$ cat src/rtl/adder_tree_seq_if.sv
`default_nettype none
// ============================================================================
// Module      : adder_tree_seq_if
// Description : Handshake and data bundle between the sequential adder-tree
//               accumulator and its job source, tree and result sink.
// Revision    : 1.0 - initial release
// ============================================================================
interface adder_tree_seq_if #(
    parameter int SUM_W = 44,
    parameter int ACC_W = 52,
    parameter int CNT_W = 8
);
    logic                    start;
    logic [CNT_W-1:0]        len_chunks;
    logic                    in_valid;
    logic                    in_ready;
    logic signed [SUM_W-1:0] tree_sum;
    logic                    busy;
    logic                    out_valid;
    logic                    out_ready;
    logic signed [ACC_W-1:0] out_sum;

    // Environment side: issues jobs, feeds chunks, consumes results
    modport master (
        output start, len_chunks, in_valid, tree_sum, out_ready,
        input  in_ready, busy, out_valid, out_sum
    );

    // Accumulator side
    modport slave (
        input  start, len_chunks, in_valid, tree_sum, out_ready,
        output in_ready, busy, out_valid, out_sum
    );
endinterface
`default_nettype wire

$ cat src/rtl/adder_tree_seq.sv
`default_nettype none
// ============================================================================
// Module      : adder_tree_seq
// Description : Sequences a multi-chunk reduction through an external
//               pipelined 16-input adder tree and accumulates the tree sums
//               into a single signed total.
// Revision    : 1.0 - initial release
// ============================================================================
module adder_tree_seq #(
    parameter int IL       = 4,
    parameter int FL       = 16,
    parameter int TREE_LAT = 4,
    parameter int CNT_W    = 8
) (
    input  wire logic          clk,
    input  wire logic          reset,
    adder_tree_seq_if.slave    bus
);
    localparam int SUM_W = 4 + (IL + FL) * 2;
    localparam int ACC_W = SUM_W + CNT_W;

    localparam logic [1:0] ST_IDLE  = 2'd0;
    localparam logic [1:0] ST_FEED  = 2'd1;
    localparam logic [1:0] ST_DRAIN = 2'd2;
    localparam logic [1:0] ST_DONE  = 2'd3;

    logic [1:0]              state;
    logic [CNT_W-1:0]        len_lat;
    logic [CNT_W-1:0]        chunk_cnt;
    logic [TREE_LAT-1:0]     vld_sr;
    logic signed [ACC_W-1:0] acc;

    logic                    start_take;
    logic                    beat;
    logic [CNT_W-1:0]        cnt_nxt;
    logic                    last_beat;
    logic signed [ACC_W-1:0] tree_ext;

    // Starts are only honoured in IDLE; beats only while feeding
    assign start_take = (state == ST_IDLE) && bus.start;
    assign beat       = (state == ST_FEED) && bus.in_valid;
    assign cnt_nxt    = chunk_cnt + CNT_W'(1);
    assign last_beat  = beat && (cnt_nxt == len_lat);
    assign tree_ext   = {{CNT_W{bus.tree_sum[SUM_W-1]}}, bus.tree_sum};

    assign bus.in_ready  = (state == ST_FEED);
    assign bus.busy      = (state != ST_IDLE);
    assign bus.out_valid = (state == ST_DONE);
    assign bus.out_sum   = acc;

    // Job control: IDLE -> FEED -> DRAIN -> DONE, or IDLE -> DONE for empty jobs
    always_ff @(posedge clk) begin
        if (reset) begin
            state <= ST_IDLE;
        end else begin
            case (state)
                ST_IDLE:  if (bus.start)
                              state <= (bus.len_chunks == '0) ? ST_DONE : ST_FEED;
                ST_FEED:  if (last_beat)       state <= ST_DRAIN;
                ST_DRAIN: if (vld_sr == '0)    state <= ST_DONE;
                ST_DONE:  if (bus.out_ready)   state <= ST_IDLE;
                default:                       state <= ST_IDLE;
            endcase
        end
    end

    // Job length capture and accepted-chunk counting
    always_ff @(posedge clk) begin
        if (reset) begin
            len_lat   <= '0;
            chunk_cnt <= '0;
        end else if (start_take) begin
            len_lat   <= bus.len_chunks;
            chunk_cnt <= '0;
        end else if (beat) begin
            chunk_cnt <= cnt_nxt;
        end
    end

    // Tracks which tree-output cycles carry a real chunk sum; mirrors tree latency
    always_ff @(posedge clk) begin
        if (reset) begin
            vld_sr <= '0;
        end else begin
            vld_sr <= (vld_sr << 1) | TREE_LAT'(beat);
        end
    end

    // Accumulate each tree sum as its marker leaves the tracking register
    always_ff @(posedge clk) begin
        if (reset) begin
            acc <= '0;
        end else if (start_take) begin
            acc <= '0;
        end else if (vld_sr[TREE_LAT-1]) begin
            acc <= acc + tree_ext;
        end
    end
endmodule
`default_nettype wire

$ cat src/flat_wrapper.sv
// flat-port wrapper written by rule: the top's interface ports become plain ports
module adder_tree_seq_flat 
#(
    parameter int IL       = 4,
    parameter int FL       = 16,
    parameter int TREE_LAT = 4,
    parameter int CNT_W    = 8
)
  (clk, reset, bus_start, bus_len_chunks, bus_in_valid, bus_tree_sum, bus_out_ready, bus_in_ready, bus_busy, bus_out_valid, bus_out_sum);
  adder_tree_seq_if #(.SUM_W((4 + (IL + FL) * 2)), .ACC_W(((4 + (IL + FL) * 2) + CNT_W)), .CNT_W(CNT_W)) bus_i ();
  input  wire logic clk;
  input  wire logic reset;
  input wire logic [$bits(bus_i.start)-1:0] bus_start;
  input wire logic [$bits(bus_i.len_chunks)-1:0] bus_len_chunks;
  input wire logic [$bits(bus_i.in_valid)-1:0] bus_in_valid;
  input wire logic [$bits(bus_i.tree_sum)-1:0] bus_tree_sum;
  input wire logic [$bits(bus_i.out_ready)-1:0] bus_out_ready;
  output wire logic [$bits(bus_i.in_ready)-1:0] bus_in_ready;
  output wire logic [$bits(bus_i.busy)-1:0] bus_busy;
  output wire logic [$bits(bus_i.out_valid)-1:0] bus_out_valid;
  output wire logic [$bits(bus_i.out_sum)-1:0] bus_out_sum;
  assign bus_i.start = bus_start;
  assign bus_i.len_chunks = bus_len_chunks;
  assign bus_i.in_valid = bus_in_valid;
  assign bus_i.tree_sum = bus_tree_sum;
  assign bus_i.out_ready = bus_out_ready;
  assign bus_in_ready = bus_i.in_ready;
  assign bus_busy = bus_i.busy;
  assign bus_out_valid = bus_i.out_valid;
  assign bus_out_sum = bus_i.out_sum;
  adder_tree_seq #(.IL(IL), .FL(FL), .TREE_LAT(TREE_LAT), .CNT_W(CNT_W)) u_core (.clk(clk), .reset(reset), .bus(bus_i));
endmodule
$ cat config.mk
export PLATFORM = asap7
export DESIGN_NAME = adder_tree_seq_flat
export DESIGN_NICKNAME = d
export VERILOG_FILES = /design/src/rtl/adder_tree_seq_if.sv /design/src/rtl/adder_tree_seq.sv /design/src/flat_wrapper.sv
export SDC_FILE = /design/constraint.sdc
export NUM_CORES = 1
export LEC_CHECK = 0
export BUFFER_PORTS_ARGS = -buffer_cell BUFx2_ASAP7_75t_R
export CORE_ASPECT_RATIO = 2
export CORE_MARGIN = 1.5
export CORE_UTILIZATION = 46
export CORNER = TC
export CTS_CLUSTER_SIZE = 10
export DETAILED_ROUTE_END_ITERATION = 6
export HOLD_SLACK_MARGIN = 12.0
export PLACE_DENSITY = 0.74
export SLEW_MARGIN = 30
export SYNTH_ARGS = -nofsm -noshare
export SYNTH_HDL_FRONTEND = slang
export SYNTH_SLANG_ARGS = --single-unit
$ cat constraint.sdc
# times in ps, capacitances in fF
create_clock -name clk -period 470 [get_ports clk]
set_input_delay 70.5 -clock clk [delete_from_list [all_inputs] [get_ports clk]]
set_output_delay 70.5 -clock clk [all_outputs]
set_load 2 [all_outputs]
==> results of run 1 <==
-- sequential cells by signal, indices dropped and copies added (netlist names) --
signal and count:
u_core.bus.out_sum 52, u_core.chunk_cnt 8, u_core.len_lat 8, u_core.vld_sr 4, u_core.state 2
-- metal layers --
metal | global-route usage, % | routed length [um] | vias to the layer above
M7 | 0.401 | 15 | -
M6 | 0.0167 | 0 | 2
M5 | 3.78 | 154 | 2
M4 | 2.99 | 277 | 96
M3 | 26.0 | 1920 | 626
M2 | 17.5 | 966 | 5513
M1 | - | - | 3936
-- cell usage in the layout, fill, tap and decap left out, types with 11 or more instances in the layout --
cell type and n:
NAND2x1 48, BUFx2 111, OR4x1 18, DFFHQNx1 73, AND2x2 133, OA21x2 37, OR3x1 61, AOI21x1 30
XNOR2x2 73, AND3x1 69, INVx1 82, XOR2x2 13, AO21x1 82, OR2x2 43, OR5x1 11, AO221x1 16
AND4x1 15, MAJx2 14, OAI21x1 35, NOR2x1 20, OA211x2 39, AO22x1 14
-- cell families after synthesis --
family                     Yosys count  synth area share (%)
and+or+nand+nor                    440                  33.3
DFF                                 74                  17.7
AOI/OAI and AO/OA                  304                  29.8
xor gates and xnor gates            87                  11.5
buffers and inverters              133                  5.99
adders and majority gates           15                  1.67
-- final timing paths --
path | end | cells past startpoint
setup / recovery | u_core.bus.out_sum[46] | 13
hold / removal | u_core.vld_sr[0] | 2
setup reg to reg | u_core.bus.out_sum[46] | 13
hold reg to reg | u_core.vld_sr[1] | 1
-- report_power, final --
part / internal, mW / switching (mW)
Combinational: 0.0504 / 0.0604
Clock: 0.0949 / 0.0899
Sequential: 0.192 / 0.00495
-- area by class of cell --
class / count / area [um^2] / area share, %
multi-input cells: 846 / 93.0 / 68.6
flip-flops and latches: 74 / 21.6 / 15.9
repair buffers: 121 / 9.03 / 6.65
well taps: 168 / 4.90 / 3.61
inverters: 90 / 4.07 / 3.00
clock buffers: 10 / 2.01 / 1.48
clock inverters: 6 / 1.06 / 0.785
==> summary.md, run 1 <==
| Metric | Value |
|---|---|
| Nets | 1,200 |
| TritonCTS clock tree | done |
| Buf/Inv on CP | 2 |
| DRT iter0 DRCs | 172 |
| DP Area | 133 um^2 |
| Reg2reg setup slack | 28 ps |
| Crit path cell chain | INVx1, AND2x2, FAx1, INVx1, MAJx2, MAJx2, AO21x1, AO21x1, AO21x1, AO21x1, AND5x1, OR5x1, OAI21x1 |
| Predominant post-synthesis flop cell | DFFHQNx1 |
| Hold Crit Class | in2reg |
| Syn avg cell area | 0.116 um^2 |
| 1st-pass router iterations | 4 |
| F_max | 2260 MHz |
| Kind of cell adding the most delay to the critical path | compound AO/OA/AOI/OAI gates |
| DR WL/cell | 2.53 um |
| CTS H-Tree Depth | 3 |
| DP HPWL | 2.75 mm |
| Leading area contributor after synthesis | DFFHQNx1 |
| Setup TNS | 0 ps |
| Post-Layout Cell Count | 1,315 |
| Mapped Area | 122 um^2 |
| Run status | finished clean |
| VDD IR max | 0.00167 V |
| R2r startpoint | u_core.bus.out_sum[0] |
| CP max FO | 4 |
| Worst Hold Launch | bus_in_valid |
| Post-synthesis register bit count | 74 |
| Post-route ant nets | 0 |
| Area contributors post-synth | DFFHQNx1 18%, XNOR2x2 9.6%, AND2x2 9.5% |
| Final Util | 52.2% |
| Clock latency on the worst-skew pair | 59 ps |
| Global route total overflow | 0 |
| Num CTS Buffers | 9 |
| Most common cell on crit path | AO21x1 |
| Max cap viols | 0 |
| Resize count post-CTS | 0 |
| Rows | 84 |
| I/O Pins | 112 |
| Via Count | 10,200 |
| Largest net degree at the start of global routing | 37 |
| Pwr per Cell Area | 3630 nW/um^2 |
| Unrepaired setup endpoints after global routing | no |
| Syn Nets | 1,111 |
| Clk slew on worst S/H paths | 19 ps |
| Slew @ Worst Pin | 151 ps |
| First-pass GRT wire length | 4.97 mm |
| Post-synthesis sequential area ratio | 17.7% |
| Normalized max-slew margin | 52.8% |
| Clock skew | 4.19 ps |
| Die W | 14.5 um |
| Vias in the first global route | 9,510 |
| # placed instances | 1,299 |
| Async S/R FF share, synth | 0% |
| Vias per std cell | 7.74 |
| Setup Fix Bufs, Post-CTS | 0 |
| CTS Buffer Depth | 2 |
| LEAKAGE | 134 nW |
| Clock sinks | 74 |
| Worst Path Required | 515 ps |
| Share of cells above drive strength 1 | 45.9% |
| Arrival @ worst endpoint | 487 ps |
| Slowest cell on crit path | DFFHQNx1 |
| GRT Resource Usage Total | 10.6% |
| Syn Inst Count | 1,053 |
| Crit. Startpoint | u_core.bus.out_sum[0] |
| Tmin final | 442 ps |
| Hold slack | 31.2 ps |
| Final Setup Violations | 0 |
| Synth top area share | 17.7% |
| Worst path max stage delay | 59 ps |
| Pwr Total | 0.493 mW |
| RePlAce Congestion | 0.633 |
| Synth cell types | 44 |
| Die Ht | 26.0 um |
| Critical path class | reg2reg |
| IO Port Bufs | 111 |
| Fill cell count | 1,536 |
| Crit. End Element | register |
| Post-synth top cells | 133 x AND2x2, 82 x AO21x1, 82 x INVx1 |
| Most numerous cell in the Yosys netlist | AND2x2 |
| Final hold vios | 0 |
| Final worst path period share | 94.1% |
| Antenna diode count | 0 |
| Die area | 377 um^2 |
| Total wire length | 3.33 mm |
| Post-route cell area | 136 um^2 |
| CTS Root Cell | BUFx8 |
| Startpoint types | register |
| Pre-CTS WS | 14.6 ps |
| Initial Util | 46.9% |
| Drt drc | 0 |
| Fin. max-slew vios | 0 |
| Layout area overhead | 11.3% |
| Final setup margin | 27.7 ps |
| Hold_buf cts | 0 |
| Synth Warn # | 1 |
| Core ar. | 260 um^2 |
No activity file was read; power rests on OpenSTA's default activity.
==> run 2: changes to the inputs <==
--- a/config.mk
+++ b/config.mk
@@ -8,12 +8,12 @@
 export BUFFER_PORTS_ARGS = -buffer_cell BUFx2_ASAP7_75t_R
 export CORE_ASPECT_RATIO = 2
 export CORE_MARGIN = 1.5
-export CORE_UTILIZATION = 46
+export CORE_UTILIZATION = 55
 export CORNER = TC
 export CTS_CLUSTER_SIZE = 10
 export DETAILED_ROUTE_END_ITERATION = 6
 export HOLD_SLACK_MARGIN = 12.0
-export PLACE_DENSITY = 0.74
+export PLACE_DENSITY = 0.87
 export SLEW_MARGIN = 30
 export SYNTH_ARGS = -nofsm -noshare
 export SYNTH_HDL_FRONTEND = slang
==> constraint.sdc (replaced) <==
# times in ps, capacitances in fF
create_clock -name clk -period 370 [get_ports clk]
set_input_delay 55.5 -clock clk [delete_from_list [all_inputs] [get_ports clk]]
set_output_delay 55.5 -clock clk [all_outputs]
set_load 2 [all_outputs]
==> summary.md, run 2 (synthesis gave the netlist of run 1 again) <==
| Metric | Value |
|---|---|
| Run status | finished with violations |
| Failing checks | negative setup slack |
| Layout area overhead | 25.4% |
| DR WL/cell | 2.32 um (-8.5%) |
| Hold slack | 17.1 ps (-14.1 ps) |
| GRT Resource Usage Total | 12.7% (+2.1 points) |
| Nets | 1,398 (+17%) |
| Post-route cell area | 153 um^2 (+13%) |
| CP max FO | 4 (unchanged) |
| Normalized max-slew margin | 62.9% (+10 points) |
| Worst Path Required | 427 ps (-89 ps) |
| Clock skew | 5.81 ps (+1.62 ps) |
| Sw power | 0.199 mW (+28%) |
| First-pass GRT wire length | 5.28 mm (+6.1%) |
| Multi-input logic area | 93.5 um^2 (+0.52%) |
| Clock latency on the worst-skew pair | 71 ps (+12 ps) |
| Commonest non-fill, non-tap cell in the layout | BUFx3 |
| Critical path class | reg2reg |
| Crit path cell chain | INVx2, AND2x4, FAx1, INVx1, MAJx2, MAJx2, AO22x2, AO221x1, AO31x2, AO21x1, AND4x1, AO211x2, AND4x1 |
| CTS Root Cell | BUFx4 |
| Post-route ant nets | 0 (unchanged) |
| Clk slew on worst S/H paths | 29 ps (+10 ps) |
| Core ar. | 218 um^2 (-16%) |
| VDD IR max | 0.00294 V (+76%) |
| Vias in the first global route | 10,900 (+15%) |
| Vias per std cell | 7.42 (-4.1%) |
| Clock Power Share | 31.9% (-5.6 points) |
| Drt drc | 0 (unchanged) |
| Largest net degree at the start of global routing | 33 (-11%) |
| Combinational group share of total power | 27.3% (+4.8 points) |
| Final hold vios | 0 (unchanged) |
| Crit. End Element | register |
| Startpoint types | register |
| Global route total overflow | 0 (unchanged) |
| Buf/Inv on CP | 2 (unchanged) |
| Fill cell count | 1,033 (-33%) |
| Die W | 13.5 um (-6.8%) |
| Clock sinks | 74 (unchanged) |
| DP HPWL | 2.88 mm (+4.7%) |
| Max cap viols | 0 (unchanged) |
| LEAKAGE | 170 nW (+27%) |
| Unrepaired setup endpoints after global routing | yes |
| Final Setup Violations | 35 (+35) |
| Switching part of the total | 32.9% (+1.4 points) |
| Worst path max stage delay | 62 ps (+3 ps) |
| Tmin final | 413 ps (-29.7 ps) |
| Rows | 77 (-8.3%) |
| RePlAce Congestion | 0.652 (+3.0%) |
| Via Count | 11,100 (+9.3%) |
| 1st-pass router iterations | 4 (unchanged) |
| Initial Util | 56.0% (+9.0 points) |
| Arrival @ worst endpoint | 469 ps (-18 ps) |
| CTS Buffer Depth | 2 (unchanged) |
| I/O Pins | 112 (unchanged) |
| Fin. max-slew vios | 0 (unchanged) |
| Reg area | 21.6 um^2 (unchanged) |
| Largest register FFs | 52 (unchanged) |
| Hold Crit Class | in2reg |
| Commonest cells after routing, fill and taps aside | 196 x BUFx3, 126 x AND2x2, 114 x BUFx2 |
| Die Ht | 24.1 um (-7.6%) |
| Final worst path period share | 111% (+17 points) |
| Antenna diode count | 0 (unchanged) |
| Reg power frac | 40.8% (+0.8 points) |
| TritonCTS clock tree | done |
| Pwr per Cell Area | 3960 nW/um^2 (+8.9%) |
| DRT iter0 DRCs | 148 (-14%) |
| Slew @ Worst Pin | 119 ps (-32.3 ps) |
| IO Port Bufs | 111 (unchanged) |
| Slowest cell on crit path | DFFHQNx1 |
| Die area | 325 um^2 (-14%) |
| F_max | 2420 MHz (+7.2%) |
| Total wire length | 3.48 mm (+4.4%) |
| DP Area | 149 um^2 (+12%) |
| Share of cells above drive strength 1 | 54.4% (+8.6 points) |
| CTS H-Tree Depth | 3 (unchanged) |
| Kind of cell adding the most delay to the critical path | compound AO/OA/AOI/OAI gates |
| P_int | 0.406 mW (+20%) |
| Pwr Total | 0.605 mW (+23%) |
| Final setup margin | -42.5 ps (-70.3 ps) |
| Num CTS Buffers | 9 (unchanged) |
[run 2: cell count changes in the layout (fill, tap and decap cells not counted), sizes merged]
cell and change:
BUF +198
[run 2: stage by stage]
| stage | util [%] | setup WS (ps) | TNS, ps | std cells |
|---|---|---|---|---|
| floorplan | - | -45.1 | -356 | 1053 |
| global placement | 68.4 | -49.2 | -998 | 1470 |
| detailed placement | 68.4 | -50.9 | -1100 | 1470 |
| CTS | 70.2 | -45.3 | -724 | 1498 |
| global route | 70.2 | -54.2 | -1038 | 1499 |
| finish | 70.2 | -42.5 | -678 | 1499 |
[run 2: power by group through the flow]
stage	sequential (mW)	clock [mW]	combinational, mW
6_report	0.247	0.193	0.165
5_1_grt	0.247	0.201	0.171
4_1_cts	0.247	0.193	0.163
3_5_place_dp	0.257	0	0.162
3_3_place_gp	0.257	0	0.160
2_1_floorplan	0.257	0	0.111
[run 2: worst paths after layout]
check | start | cells after the start | endpoint | slack [ps]
setup / recovery | u_core.bus.out_sum[0] | 13 | u_core.bus.out_sum[42] | -43
hold / removal | bus_len_chunks[7] | 2 | u_core.len_lat[7] | 17
setup reg to reg | u_core.bus.out_sum[0] | 13 | u_core.bus.out_sum[42] | -43
hold reg to reg | u_core.vld_sr[2] | 1 | u_core.vld_sr[3] | 53
[run 2: what timing repair did]
action,4_1_cts,5_1_grt
pin swaps,63,30
endpoints found under the setup margin,35,39
setup buffers,10,2
hold endpoints to repair,4,1
gates resized for setup,9,1
hold buffers,2,1
[run 2: layout make-up]
class,count,area share [%]
clock inverters,6,0.706
repair buffers,319,17.5
inverters,90,2.70
flip-flops and latches,74,14.1
multi-input cells,846,61.1
clock buffers,10,0.887
well taps,154,2.94
[run 2: metal layers]
layer	part of all wire, %	wire length, um	GRT usage [%]	up-vias
M1	-	-	-	4333
M2	26	912	19.6	5957
M3	57	1990	30.7	648
M4	7.7	268	2.69	166
M5	7.3	255	6.54	12
M6	0.086	3	0	8
M7	1.2	42	1.31	-
[run 2: worst register-to-register path: stages (launching register included)]
cell	delay (ps)
DFFHQNx1	62
INVx2	16
AND2x4	21
FAx1	20
INVx1	16
MAJx2	25
MAJx2	28
AO22x2	28
AO221x1	35
AO31x2	32
AO21x1	29
AND4x1	34
AO211x2	25
AND4x1	29
==> run 3: changes to the inputs <==
--- a/config.mk
+++ b/config.mk
@@ -10,10 +10,11 @@
 export CORE_MARGIN = 1.5
 export CORE_UTILIZATION = 55
 export CORNER = TC
-export CTS_CLUSTER_SIZE = 10
+export CTS_CLUSTER_SIZE = 8
 export DETAILED_ROUTE_END_ITERATION = 6
 export HOLD_SLACK_MARGIN = 12.0
 export PLACE_DENSITY = 0.87
+export SKIP_LAST_GASP = 1
 export SLEW_MARGIN = 30
 export SYNTH_ARGS = -nofsm -noshare
 export SYNTH_HDL_FRONTEND = slang
==> summary.md, run 3 (synthesis gave the netlist of run 1 again) <==
| Metric | Value |
|---|---|
| Run status | finished with violations |
| Failing checks | negative setup slack |
| IO Port Bufs | 111 (unchanged) |
| Commonest non-fill, non-tap cell in the layout | BUFx3 |
| Global route total overflow | 0 (unchanged) |
| Slew @ Worst Pin | 123 ps (+3.97 ps) |
| DRT iter0 DRCs | 158 (+6.8%) |
| Clock sinks | 74 (unchanged) |
| DP HPWL | 2.88 mm (unchanged) |
| DP Area | 149 um^2 (unchanged) |
| Hold Crit Class | in2reg |
| Core ar. | 218 um^2 (unchanged) |
| Final Setup Violations | 35 (unchanged) |
| Max cap viols | 0 (unchanged) |
| DR WL/cell | 2.32 um (-0.12%) |
| Via Count | 11,100 (+0.13%) |
| Post-route cell area | 153 um^2 (unchanged) |
| CTS Root Cell | BUFx4 |
| Vias in the first global route | 10,900 (-0.018%) |
| Num CTS Buffers | 9 (unchanged) |
| Final worst path period share | 111% (about the same) |
| Commonest cells after routing, fill and taps aside | 196 x BUFx3, 126 x AND2x2, 114 x BUFx2 |
| RePlAce Congestion | 0.652 (unchanged) |
| Share of cells above drive strength 1 | 54.4% (unchanged) |
| Hold slack | 17.4 ps (+0.272 ps) |
| Antenna diode count | 0 (unchanged) |
| Normalized max-slew margin | 61.7% (-1.2 points) |
| Layout area overhead | 25.4% (unchanged) |
| Final hold vios | 0 (unchanged) |
| Pwr Total | 0.605 mW (about the same) |
| Final Util | 70.2% (unchanged) |
| Die Ht | 24.1 um (unchanged) |
| F_max | 2430 MHz (about the same) |
| Setup TNS | -679 ps (-0.0170 ps) |
| Drt drc | 0 (unchanged) |
| Critical path class | reg2reg |
| CTS H-Tree Depth | 3 (unchanged) |
| Worst Path Required | 429 ps (+2 ps) |
| Arrival @ worst endpoint | 471 ps (+2 ps) |
| GRT Resource Usage Total | 12.7% (about the same) |
| Clock skew | 5.16 ps (-0.650 ps) |
| Initial Util | 56.0% (unchanged) |
| Final setup margin | -42.3 ps (+0.241 ps) |
| Clk slew on worst S/H paths | 29 ps (about the same) |
| Largest net degree at the start of global routing | 33 (unchanged) |
| Fill cell count | 1,033 (unchanged) |
| LEAKAGE | 170 nW (unchanged) |
| Unrepaired setup endpoints after global routing | yes |
| VDD IR max | 0.00294 V (about the same) |
| Nets | 1,398 (unchanged) |
| Vias per std cell | 7.43 (+0.13%) |
| Die area | 325 um^2 (unchanged) |
| 1st-pass router iterations | 4 (unchanged) |
| TritonCTS clock tree | done |
| Rows | 77 (unchanged) |
| CP max FO | 4 (unchanged) |
| CTS Buffer Depth | 2 (unchanged) |
| Startpoint types | register |
| First-pass GRT wire length | 5.28 mm (about the same) |
| Total wire length | 3.47 mm (-0.12%) |
| Pwr per Cell Area | 3960 nW/um^2 (about the same) |
| Die W | 13.5 um (unchanged) |
| Post-route ant nets | 0 (unchanged) |
| Fin. max-slew vios | 0 (unchanged) |
| Crit. End Element | register |
| Clock latency on the worst-skew pair | 70 ps (about the same) |
| I/O Pins | 112 (unchanged) |
| Largest register FFs | 52 (unchanged) |
| Tmin final | 412 ps (-0.242 ps) |
## run 3: report_power, final
| part | total [mW] | internal (mW) | switching (mW) |
|---|---|---|---|
| Combinational | 0.165 | 0.0809 | 0.0840 |
| Clock | 0.193 | 0.0820 | 0.111 |
| Sequential | 0.247 | 0.243 | 0.00389 |
## run 3: worst max-delay path, stage by stage (launching register included)
cell      delay (ps)
DFFHQNx1          63
INVx2             14
AND2x4            21
FAx1              25
INVx1             16
MAJx2             29
MAJx2             32
BUFx3             21
AOI21x1           16
OA211x2           35
OA211x2           30
OA21x2            23
XNOR2x2           37
OAI21x1           12
AND3x1            27
## run 3: final cells by class
| type | instances | area (um^2) | share of cell area (%) |
|---|---|---|---|
| multi-input cells | 846 | 93.5 | 61.1 |
| repair buffers | 319 | 26.8 | 17.5 |
| flip-flops and latches | 74 | 21.6 | 14.1 |
| well taps | 154 | 4.49 | 2.94 |
| inverters | 90 | 4.13 | 2.70 |
| clock buffers | 10 | 1.36 | 0.887 |
| clock inverters | 6 | 1.08 | 0.706 |
## run 3: metrics by stage
stage / cells / setup WS (ps)
finish: 1499 / -42.3
global route: 1499 / -54.2
CTS: 1498 / -45.3
detailed placement: 1470 / -50.9
global placement: 1470 / -49.2
floorplan: 1053 / -45.1
## run 3: path summary, 6_finish.rpt
check,startpoint,endpoint,slack [ps],depth (start not counted)
max,u_core.bus.out_sum[0],u_core.bus.out_sum[48],-42,14
min,bus_len_chunks[7],u_core.len_lat[7],17,2
min reg2reg,u_core.vld_sr[2],u_core.vld_sr[3],53,1
max reg2reg,u_core.bus.out_sum[0],u_core.bus.out_sum[48],-42,14
## run 3: metal layers
metal / track usage, % / wire [um]
M5: 6.54 / 258
M3: 30.7 / 1980
M2: 19.6 / 913
M7: 1.31 / 42
M4: 2.69 / 269
M6: 0 / 3
## run 3: repair_timing
| action | CTS | global route |
|---|---|---|
| setup buffers | 10 | 2 |
| cloned | 0 | 0 |
| pin swaps | 59 | 33 |
| hold buffers | 2 | 1 |
| hold endpoints to repair | 4 | 1 |
| endpoints found under the setup margin | 35 | 39 |
| gates resized for setup | 9 | 1 |
